$ cat src/rtl/branch_resolve.sv
// EX-stage branch resolution: registers the taken decision, issues a one-cycle PC
// redirect and sequences IF/ID flush cycles. Optional counters: BRANCH_RESOLVE_STATS_EN.
module branch_resolve #(
  parameter int ADDR_W       = 32,
  parameter int FLUSH_CYCLES = 1,
  parameter int DELAY_SLOT   = 1
) (
  input  logic              clk,
  input  logic              reset,
  input  logic              br_valid,
  input  logic [2:0]        br_flag,
  input  logic              cmp_s,
  input  logic [ADDR_W-1:0] br_target,
  input  logic              stall,
  output logic              redirect_valid,
  output logic [ADDR_W-1:0] redirect_pc,
  output logic              flush_if,
  output logic              flush_id,
  output logic              busy,
  output logic              bad_flag,
`ifdef BRANCH_RESOLVE_STATS_EN
  input  logic              stat_clear,
  output logic [31:0]       stat_taken,
  output logic [31:0]       stat_not_taken,
`endif
  output logic [1:0]        dbg_state
);

  // Handshake: br_valid is a level held upstream; a branch is consumed on a rising
  // edge only when stall=0 and the FSM is IDLE, otherwise it is left for a later edge.
  typedef enum logic [1:0] {
    IDLE     = 2'd0,
    REDIRECT = 2'd1,
    FLUSH    = 2'd2
  } state_t;

  localparam logic FLUSH_ID_ON = (DELAY_SLOT == 0);

  state_t              state_q, state_d;
  logic [2:0]          cnt_q, cnt_d;
  logic                redirect_valid_q, redirect_valid_d;
  logic [ADDR_W-1:0]   redirect_pc_q, redirect_pc_d;
  logic                flush_if_q, flush_if_d;
  logic                flush_id_q, flush_id_d;
  logic                busy_q, busy_d;
  logic                bad_flag_q, bad_flag_d;

  logic accept;
  logic flag_ok;
  logic taken;

  always_comb begin
    flag_ok = !((br_flag == 3'b011) || (br_flag == 3'b101));
    accept  = br_valid && !stall && (state_q == IDLE);
    taken   = accept && cmp_s && flag_ok;
  end

  always_comb begin
    state_d          = state_q;
    cnt_d            = cnt_q;
    redirect_valid_d = redirect_valid_q;
    redirect_pc_d    = redirect_pc_q;
    flush_if_d       = flush_if_q;
    flush_id_d       = flush_id_q;
    busy_d           = busy_q;
    bad_flag_d       = bad_flag_q;
    if (!stall) begin
      bad_flag_d = accept && !flag_ok;
      case (state_q)
        IDLE: begin
          if (taken) begin
            state_d          = REDIRECT;
            redirect_valid_d = 1'b1;
            redirect_pc_d    = br_target;
            flush_if_d       = 1'b1;
            flush_id_d       = FLUSH_ID_ON;
            busy_d           = 1'b1;
          end
        end
        REDIRECT: begin
          redirect_valid_d = 1'b0;
          if (FLUSH_CYCLES <= 1) begin
            state_d    = IDLE;
            flush_if_d = 1'b0;
            flush_id_d = 1'b0;
            busy_d     = 1'b0;
          end else begin
            state_d = FLUSH;
            cnt_d   = 3'(FLUSH_CYCLES - 1);
          end
        end
        FLUSH: begin
          // Leaving on the edge where the counter reaches zero gives FLUSH_CYCLES total.
          if (cnt_q <= 3'd1) begin
            state_d    = IDLE;
            cnt_d      = 3'd0;
            flush_if_d = 1'b0;
            flush_id_d = 1'b0;
            busy_d     = 1'b0;
          end else begin
            cnt_d = cnt_q - 3'd1;
          end
        end
        default: begin
          state_d          = IDLE;
          cnt_d            = 3'd0;
          redirect_valid_d = 1'b0;
          flush_if_d       = 1'b0;
          flush_id_d       = 1'b0;
          busy_d           = 1'b0;
        end
      endcase
    end
  end

  always_ff @(posedge clk or posedge reset) begin
    if (reset) begin
      state_q          <= IDLE;
      cnt_q            <= 3'd0;
      redirect_valid_q <= 1'b0;
      redirect_pc_q    <= '0;
      flush_if_q       <= 1'b0;
      flush_id_q       <= 1'b0;
      busy_q           <= 1'b0;
      bad_flag_q       <= 1'b0;
    end else begin
      state_q          <= state_d;
      cnt_q            <= cnt_d;
      redirect_valid_q <= redirect_valid_d;
      redirect_pc_q    <= redirect_pc_d;
      flush_if_q       <= flush_if_d;
      flush_id_q       <= flush_id_d;
      busy_q           <= busy_d;
      bad_flag_q       <= bad_flag_d;
    end
  end

  assign redirect_valid = redirect_valid_q;
  assign redirect_pc    = redirect_pc_q;
  assign flush_if       = flush_if_q;
  assign flush_id       = flush_id_q;
  assign busy           = busy_q;
  assign bad_flag       = bad_flag_q;
  assign dbg_state      = state_q;

`ifdef BRANCH_RESOLVE_STATS_EN
  logic [31:0] stat_taken_q, stat_taken_d;
  logic [31:0] stat_not_taken_q, stat_not_taken_d;

  // Clear takes priority over a same-cycle increment; counters wrap naturally.
  always_comb begin
    stat_taken_d     = stat_taken_q;
    stat_not_taken_d = stat_not_taken_q;
    if (stat_clear) begin
      stat_taken_d     = 32'd0;
      stat_not_taken_d = 32'd0;
    end else if (accept) begin
      if (taken) stat_taken_d = stat_taken_q + 32'd1;
      else       stat_not_taken_d = stat_not_taken_q + 32'd1;
    end
  end

  always_ff @(posedge clk or posedge reset) begin
    if (reset) begin
      stat_taken_q     <= 32'd0;
      stat_not_taken_q <= 32'd0;
    end else begin
      stat_taken_q     <= stat_taken_d;
      stat_not_taken_q <= stat_not_taken_d;
    end
  end

  assign stat_taken     = stat_taken_q;
  assign stat_not_taken = stat_not_taken_q;
`endif

endmodule

$ cat config.mk
export PLATFORM = asap7
export DESIGN_NAME = branch_resolve
export DESIGN_NICKNAME = d
export VERILOG_FILES = /design/src/rtl/branch_resolve.sv
export SDC_FILE = /design/constraint.sdc
export NUM_CORES = 1
export LEC_CHECK = 0
export BUFFER_PORTS_ARGS = -buffer_cell BUFx4_ASAP7_75t_R
export CAP_MARGIN = 15
export CORE_ASPECT_RATIO = 0.5
export CORE_MARGIN = 1
export CORE_UTILIZATION = 25
export CORNER = BC
export DETAILED_ROUTE_END_ITERATION = 8
export PLACE_DENSITY_LB_ADDON = 0.2
export SLEW_MARGIN = 20
export SYNTH_ARGS = -nofsm -noshare
export SYNTH_HDL_FRONTEND = slang
export SYNTH_SLANG_ARGS = --single-unit
$ cat constraint.sdc
# times in ps, capacitances in fF
create_clock -name clk -period 165 [get_ports clk]
set_input_delay 33 -clock clk [delete_from_list [all_inputs] [get_ports clk]]
set_output_delay 33 -clock clk [all_outputs]
set_load 2 [all_outputs]
==> impl_metrics.yaml, run 1 <==
status:
  outcome: "finished clean"
synthesis:
  asyncSetResetFlopFracSynth: 1.00
  synthCells: 244
  yosys-top-cells-area: "DFFASRHQNx1, AO31x2, NAND3x1"
  ys_seq_elements: 34
  yosys_warnings: 1
  postSynthAreaPerCell_um2: 0.156
  synth_top_flop_cell: "DFFASRHQNx1"
  synthDominantAreaCellType: "DFFASRHQNx1"
  synthesis.area_um2: 38.0
  synthDistinctLibCells: 20
  post_synth_most_frequent_cells: "INVx1, DFFASRHQNx1"
  synth.top_cell.area_share: 0.339
  synth_seq_area_share: 0.339
  synth_most_common_cell: "INVx1"
grt:
  grt_pass1_vias: 2912
  largest_net_degree_at_the_start_of_global_routing: 35
  grtUsageTotal: 0.0596
  grt_overflow_total: 0
  first_pass_grt_wire_length_um: 1550
placed_design:
  placed_area_um2: 48.5
  globalplace.congestion: 0.548
  portBuffers: 76
  dp.final_hpwl_um: 695
  dp.cells: 399
critical_path:
  data_required_time_at_the_worst_endpoint_ps: 132
  path_delay_family: "flip-flops"
  maximum_single_stage_delay_on_the_critical_path_ps: 44
  cp_data_arrival_time_ps: 129
  end_kind: "output port"
  timing.critical_path.fanout_max: 4
  start_kind: "register"
  critical_path.n_buffers_inverters: 3
  setup.worst_path.class: "reg -> out"
  worst_path_max_delay_cell: "DFFASRHQNx1"
  crit_path_cell_trace: "BUFx3, INVx3, BUFx4"
die:
  die_extent_in_y_um: 10.7
  floorplan.initialDensity: 0.261
  chipWidth_um: 19.4
  design.die.area_um2: 208
  io-pin-count: 79
  placementRows: 31
  core-area_um2: 146
final_layout:
  multi_input_area_um2: 20.6
  stdcell_area_um2: 49.4
  postLayoutCoreUtil: 0.340
  area.sequential_um2: 12.9
  antenna-diode-count: 0
  finalNonFillerCells: 408
  fillCellCount: 684
  relative_area_change_from_synthesis_to_final_layout_pct: 30.1
  ratio_of_cells_with_drive_above_1_in_the_final_layout: 0.500
  finish.net_count: 386
timing:
  period_minus_slack_ps: 162
  relative_slew_slack: 0.715
  post-route-period-util: 0.979
  timing.final.setup_violations: 0
  timing_worst_slew_pin_value_ps: 91.2
  rsz0062_at_grt: "true"
  fin_skew_ps: 1.84
  drv_slew: 0
  achievable-frequency_mhz: 6190
  finalHoldViolations: 0
pwr:
  p_leak_nw: 24.0
  power_per_cell_area_mw_per_mm2: 24500
  total_power_mw: 1.21
  peakVddDrop_mv: 3.42
route:
  drc_errors: 0
  route.detailed.wl_per_inst_um: 2.47
  routed-via-count: 2906
  ant_nets: 0
  route.detailed.vias_per_inst: 7.12
  drtPass1Iterations: 3
  detail_route.wirelength_um: 1010
  iteration_0_drc_count_of_the_detailed_router: 57
clocking:
  clk_transition_reported_paths_ps: 16
  insertion_delay_ps: 41
  cts_tree: "done"
  clk_root_buffer_cell: "BUFx4"
  clock-sinks: 34
  cts_buffers: 5
  h-tree-depth: 2
  clk_path_buf_depth: 2
flow_run:
  drv_cap: 0
worst_hold_path:
  hp-class: "in -> async"
## final timing paths
check	cells past startpoint	slack, ps	end	start
setup / recovery	3	3	flush_if	redirect_valid
hold / removal	3	21	redirect_pc[19]	reset
setup reg to reg	5	5	redirect_pc[21]	redirect_valid
hold reg to reg	2	48	bad_flag	bad_flag
max in group asynchronous	3	120	redirect_pc[3]	reset
min in group clk	3	33	redirect_valid	br_flag[0]
## report_power, final
group / switching, mW / internal [mW] / total [mW]
Sequential: 0.0606 / 0.340 / 0.401
Combinational: 0.264 / 0.332 / 0.596
Clock: 0.111 / 0.103 / 0.214
Total: 0.436 / 0.775 / 1.21
## flip-flops by register name (all words and copies together) (netlist names)
register        count
redirect_valid      1
bad_flag            1
redirect_pc        32
## cell usage in the layout, fill, tap and decap left out, drive strengths merged
master | netlist | layout
AND2 | 2 | 2
AND4 | 1 | 1
AO21 | 1 | 1
AO31 | 32 | 32
BUF | 35 | 102
DFFASRHQN | 34 | 34
INV | 37 | 38
NAND2 | 1 | 1
NAND3 | 32 | 32
OA211 | 32 | 32
OAI22 | 1 | 1
OR3 | 1 | 1
OR4 | 32 | 32
TIEHI | 1 | 34
TIELO | 1 | 2
XOR2 | 1 | 1
## stage by stage
stage | worst slack [ps] | hold WS, ps | setup TNS, ps
floorplan | 14.5 | 44.0 | 0
global placement | 8.80 | 48.7 | 0
detailed placement | 7.10 | 48.5 | 0
CTS | 0.431 | 23.7 | 0
global route | -0.839 | 23.4 | -2.46
finish | 3.46 | 21.1 | 0
## tightest hold or removal path, delay by kind of cell
kind / cells / cell delay, ps
buffers and inverters: 3 / 55
## layout make-up
class	count	area share
Multi-Input combinational cell	136	0.416
Sequential cell	34	0.261
Timing Repair Buffer	96	0.205
Tap cell	62	0.0366
Inverter	37	0.0342
Tie cell	36	0.0319
Clock buffer	6	0.0139
Clock inverter	1	0.00147
## layer usage
| layer | GRT usage | vias up | wire length [µm] |
|---|---|---|---|
| M7 | 0 | - | 0 |
| M6 | 0 | 0 | 0 |
| M5 | 0.0201 | 0 | 54 |
| M4 | 0.0180 | 60 | 56 |
| M3 | 0.120 | 155 | 463 |
| M2 | 0.132 | 1637 | 431 |
| M1 | - | 1054 | - |
## cell families (layout without fill, tap and decap cells)
group / after synthesis / after routing / share of synthesized area
flops: 34 / 34 / 0.339
xor+xnor: 1 / 1 / 0.00422
simple gates: 69 / 69 / 0.236
buf+inv: 72 / 140 / 0.117
compound gates: 66 / 66 / 0.301
other cells: 2 / 36 / 0.00230
## repair_timing
action / 4_1_cts / 5_1_grt
gates cloned: 0 / 0
gates resized for setup: 1 / 1
endpoints found under the setup margin: 4 / 4
hold buffers: 0 / 0
setup buffers: 1 / 1
No activity file was read; power rests on OpenSTA's default activity.
==> inputs of run 2 (changes only) <==
- REMOVE_ABC_BUFFERS: unset -> 1
==> run 2 against run 1 <==
Effect of this change:
- design area decreased by 0.18%
- via count increased by 1.3%
- clock skew barely moved
- sequential power about the same
- register-to-register slack barely moved
- sequential share of layout area hardly changed
- critical path depth increased by 2
==> impl_metrics.yaml, run 2 (synthesis gave the netlist of run 1 again) <==
timing:
  achievable-frequency_mhz: 6220
  drv_slew: 0
  rsz0062_at_grt: "false"
  timing.final.setup_violations: 0
  final.setup.worst_slack_ps: 4.19
  relative_slew_slack: 0.721
  finalHoldViolations: 0
  fin_skew_ps: 1.86
  tns_ps: 0
  post-route-period-util: 0.975
  timing_worst_slew_pin_value_ps: 89.3
  period_minus_slack_ps: 161
pwr:
  peakVddDrop_mv: 4.20
  power_per_cell_area_mw_per_mm2: 25500
  p_leak_nw: 23.9
route:
  m2Wirelength_um: 388
  iteration_0_drc_count_of_the_detailed_router: 40
  routed-via-count: 2944
  route.detailed.wl_per_inst_um: 2.52
  wl_m4_um: 72
  routed-wl-m3_um: 490
  detail_route.wirelength_um: 1020
  top_layer_used: "M5"
  ant_nets: 0
  drc_errors: 0
  drtPass1Iterations: 4
  route.detailed.vias_per_inst: 7.25
critical_path:
  cp_data_arrival_time_ps: 189
  capture_point_of_the_worst_reg_to_reg_path: "redirect_pc[23]"
  worst-r2r-cell-count: 5
  ff2ff_setup_slack_ps: 4
  data_required_time_at_the_worst_endpoint_ps: 193
  setup.worst_path.class: "reg -> reg"
  start_kind: "register"
  timing.critical_path.fanout_max: 11
  rr_startpoint: "redirect_valid"
  end_kind: "register"
final_layout:
  postLayoutCoreUtil: 0.339
  antenna-diode-count: 0
  finish.net_count: 383
  most_common_cell_after_layout_fill_and_taps_aside: "BUFx4"
  stdcell_area_um2: 49.3
  largest_register_ffs: 32
  ratio_of_cells_with_drive_above_1_in_the_final_layout: 0.494
  fillCellCount: 694
  area.sequential_um2: 12.9
  multi_input_area_um2: 20.6
  relative_area_change_from_synthesis_to_final_layout_pct: 29.9
  commonest_cells_after_routing_fill_and_taps_aside: "BUFx4, INVx1, DFFASRHQNx1, TIEHIx1"
  finalNonFillerCells: 406
clocking:
  insertion_delay_ps: 41
  clk_root_buffer_cell: "BUFx4"
  cts_buffers: 5
  clk_transition_reported_paths_ps: 17
  clock-sinks: 34
  cts_tree: "done"
  clk_path_buf_depth: 2
  h-tree-depth: 2
grt:
  largest_net_degree_at_the_start_of_global_routing: 35
  first_pass_grt_wire_length_um: 1580
  grt_pass1_vias: 2975
  grtUsageTotal: 0.0612
  grt_overflow_total: 0
flow_run:
  drv_cap: 0
placed_design:
  dp.cells: 398
  post_placement_setup_slack_ps: 4.27
  portBuffers: 76
  dp.final_hpwl_um: 708
  globalplace.congestion: 0.532
  placed_area_um2: 48.3
worst_hold_path:
  hp-class: "in -> async"
die:
  design.die.area_um2: 208
  floorplan.initialDensity: 0.261
  chipWidth_um: 19.4
  die_extent_in_y_um: 10.7
  placementRows: 31
  core-area_um2: 146
  io-pin-count: 79
status:
  outcome: "finished clean"
-- run 2: layer usage --
| layer | up-vias | global-route usage |
|---|---|---|
| M7 | - | 0 |
| M6 | 0 | 0 |
| M5 | 0 | 0.0257 |
| M4 | 79 | 0.0216 |
| M3 | 176 | 0.124 |
| M2 | 1640 | 0.127 |
| M1 | 1049 | - |
-- run 2: power breakdown --
part	leakage, nW	total, mW	internal, mW	switching [mW]
clock network	0.805	0.260	0.148	0.112
registers	3.77	0.401	0.340	0.0606
logic	19.3	0.595	0.329	0.266
-- run 2: layout make-up --
| cell class | instances | share of cell area |
|---|---|---|
| Inverter | 37 | 0.0337 |
| Tap cell | 62 | 0.0366 |
| Timing Repair Buffer | 93 | 0.199 |
| Tie cell | 36 | 0.0319 |
| Multi-Input combinational cell | 136 | 0.417 |
| Clock buffer | 8 | 0.0201 |
| Sequential cell | 34 | 0.261 |
-- run 2: how the worst max path moves through the flow --
| stage | from | to | slack [ps] | depth (start not counted) |
|---|---|---|---|---|
| after CTS | redirect_pc[26] | redirect_pc[26] | 4 | 2 |
| after floorplan | br_flag[1] | redirect_pc[0] | -30 | 3 |
| final | redirect_valid | redirect_pc[23] | 4 | 5 |
| after global routing | redirect_pc[21] | redirect_pc[21] | 0.4 | 2 |
| after detailed placement | cmp_s | redirect_pc[18] | 4 | 4 |
| after global placement | cmp_s | redirect_pc[4] | 6 | 4 |
-- run 2: worst max-delay path, stage by stage (launching register included) --
cell and delay (ps):
DFFASRHQNx1 45, BUFx3 18, AND2x6 24, BUFx6f 20
AO31x2 16, OA211x2 20
-- run 2: stage by stage --
stage | total power [mW] | hold WS [ps]
floorplan | 0.753 | 35.9
global placement | 0.997 | 47.1
detailed placement | 1.00 | 47.0
CTS | 1.27 | 15.4
global route | 1.30 | 13.8
finish | 1.26 | 15.7
-- run 2: timing repair --
action	in CTS	in global routing
gates resized for setup	0	1
setup buffers	1	0
setup endpoints to repair	4	4
hold buffers	0	0
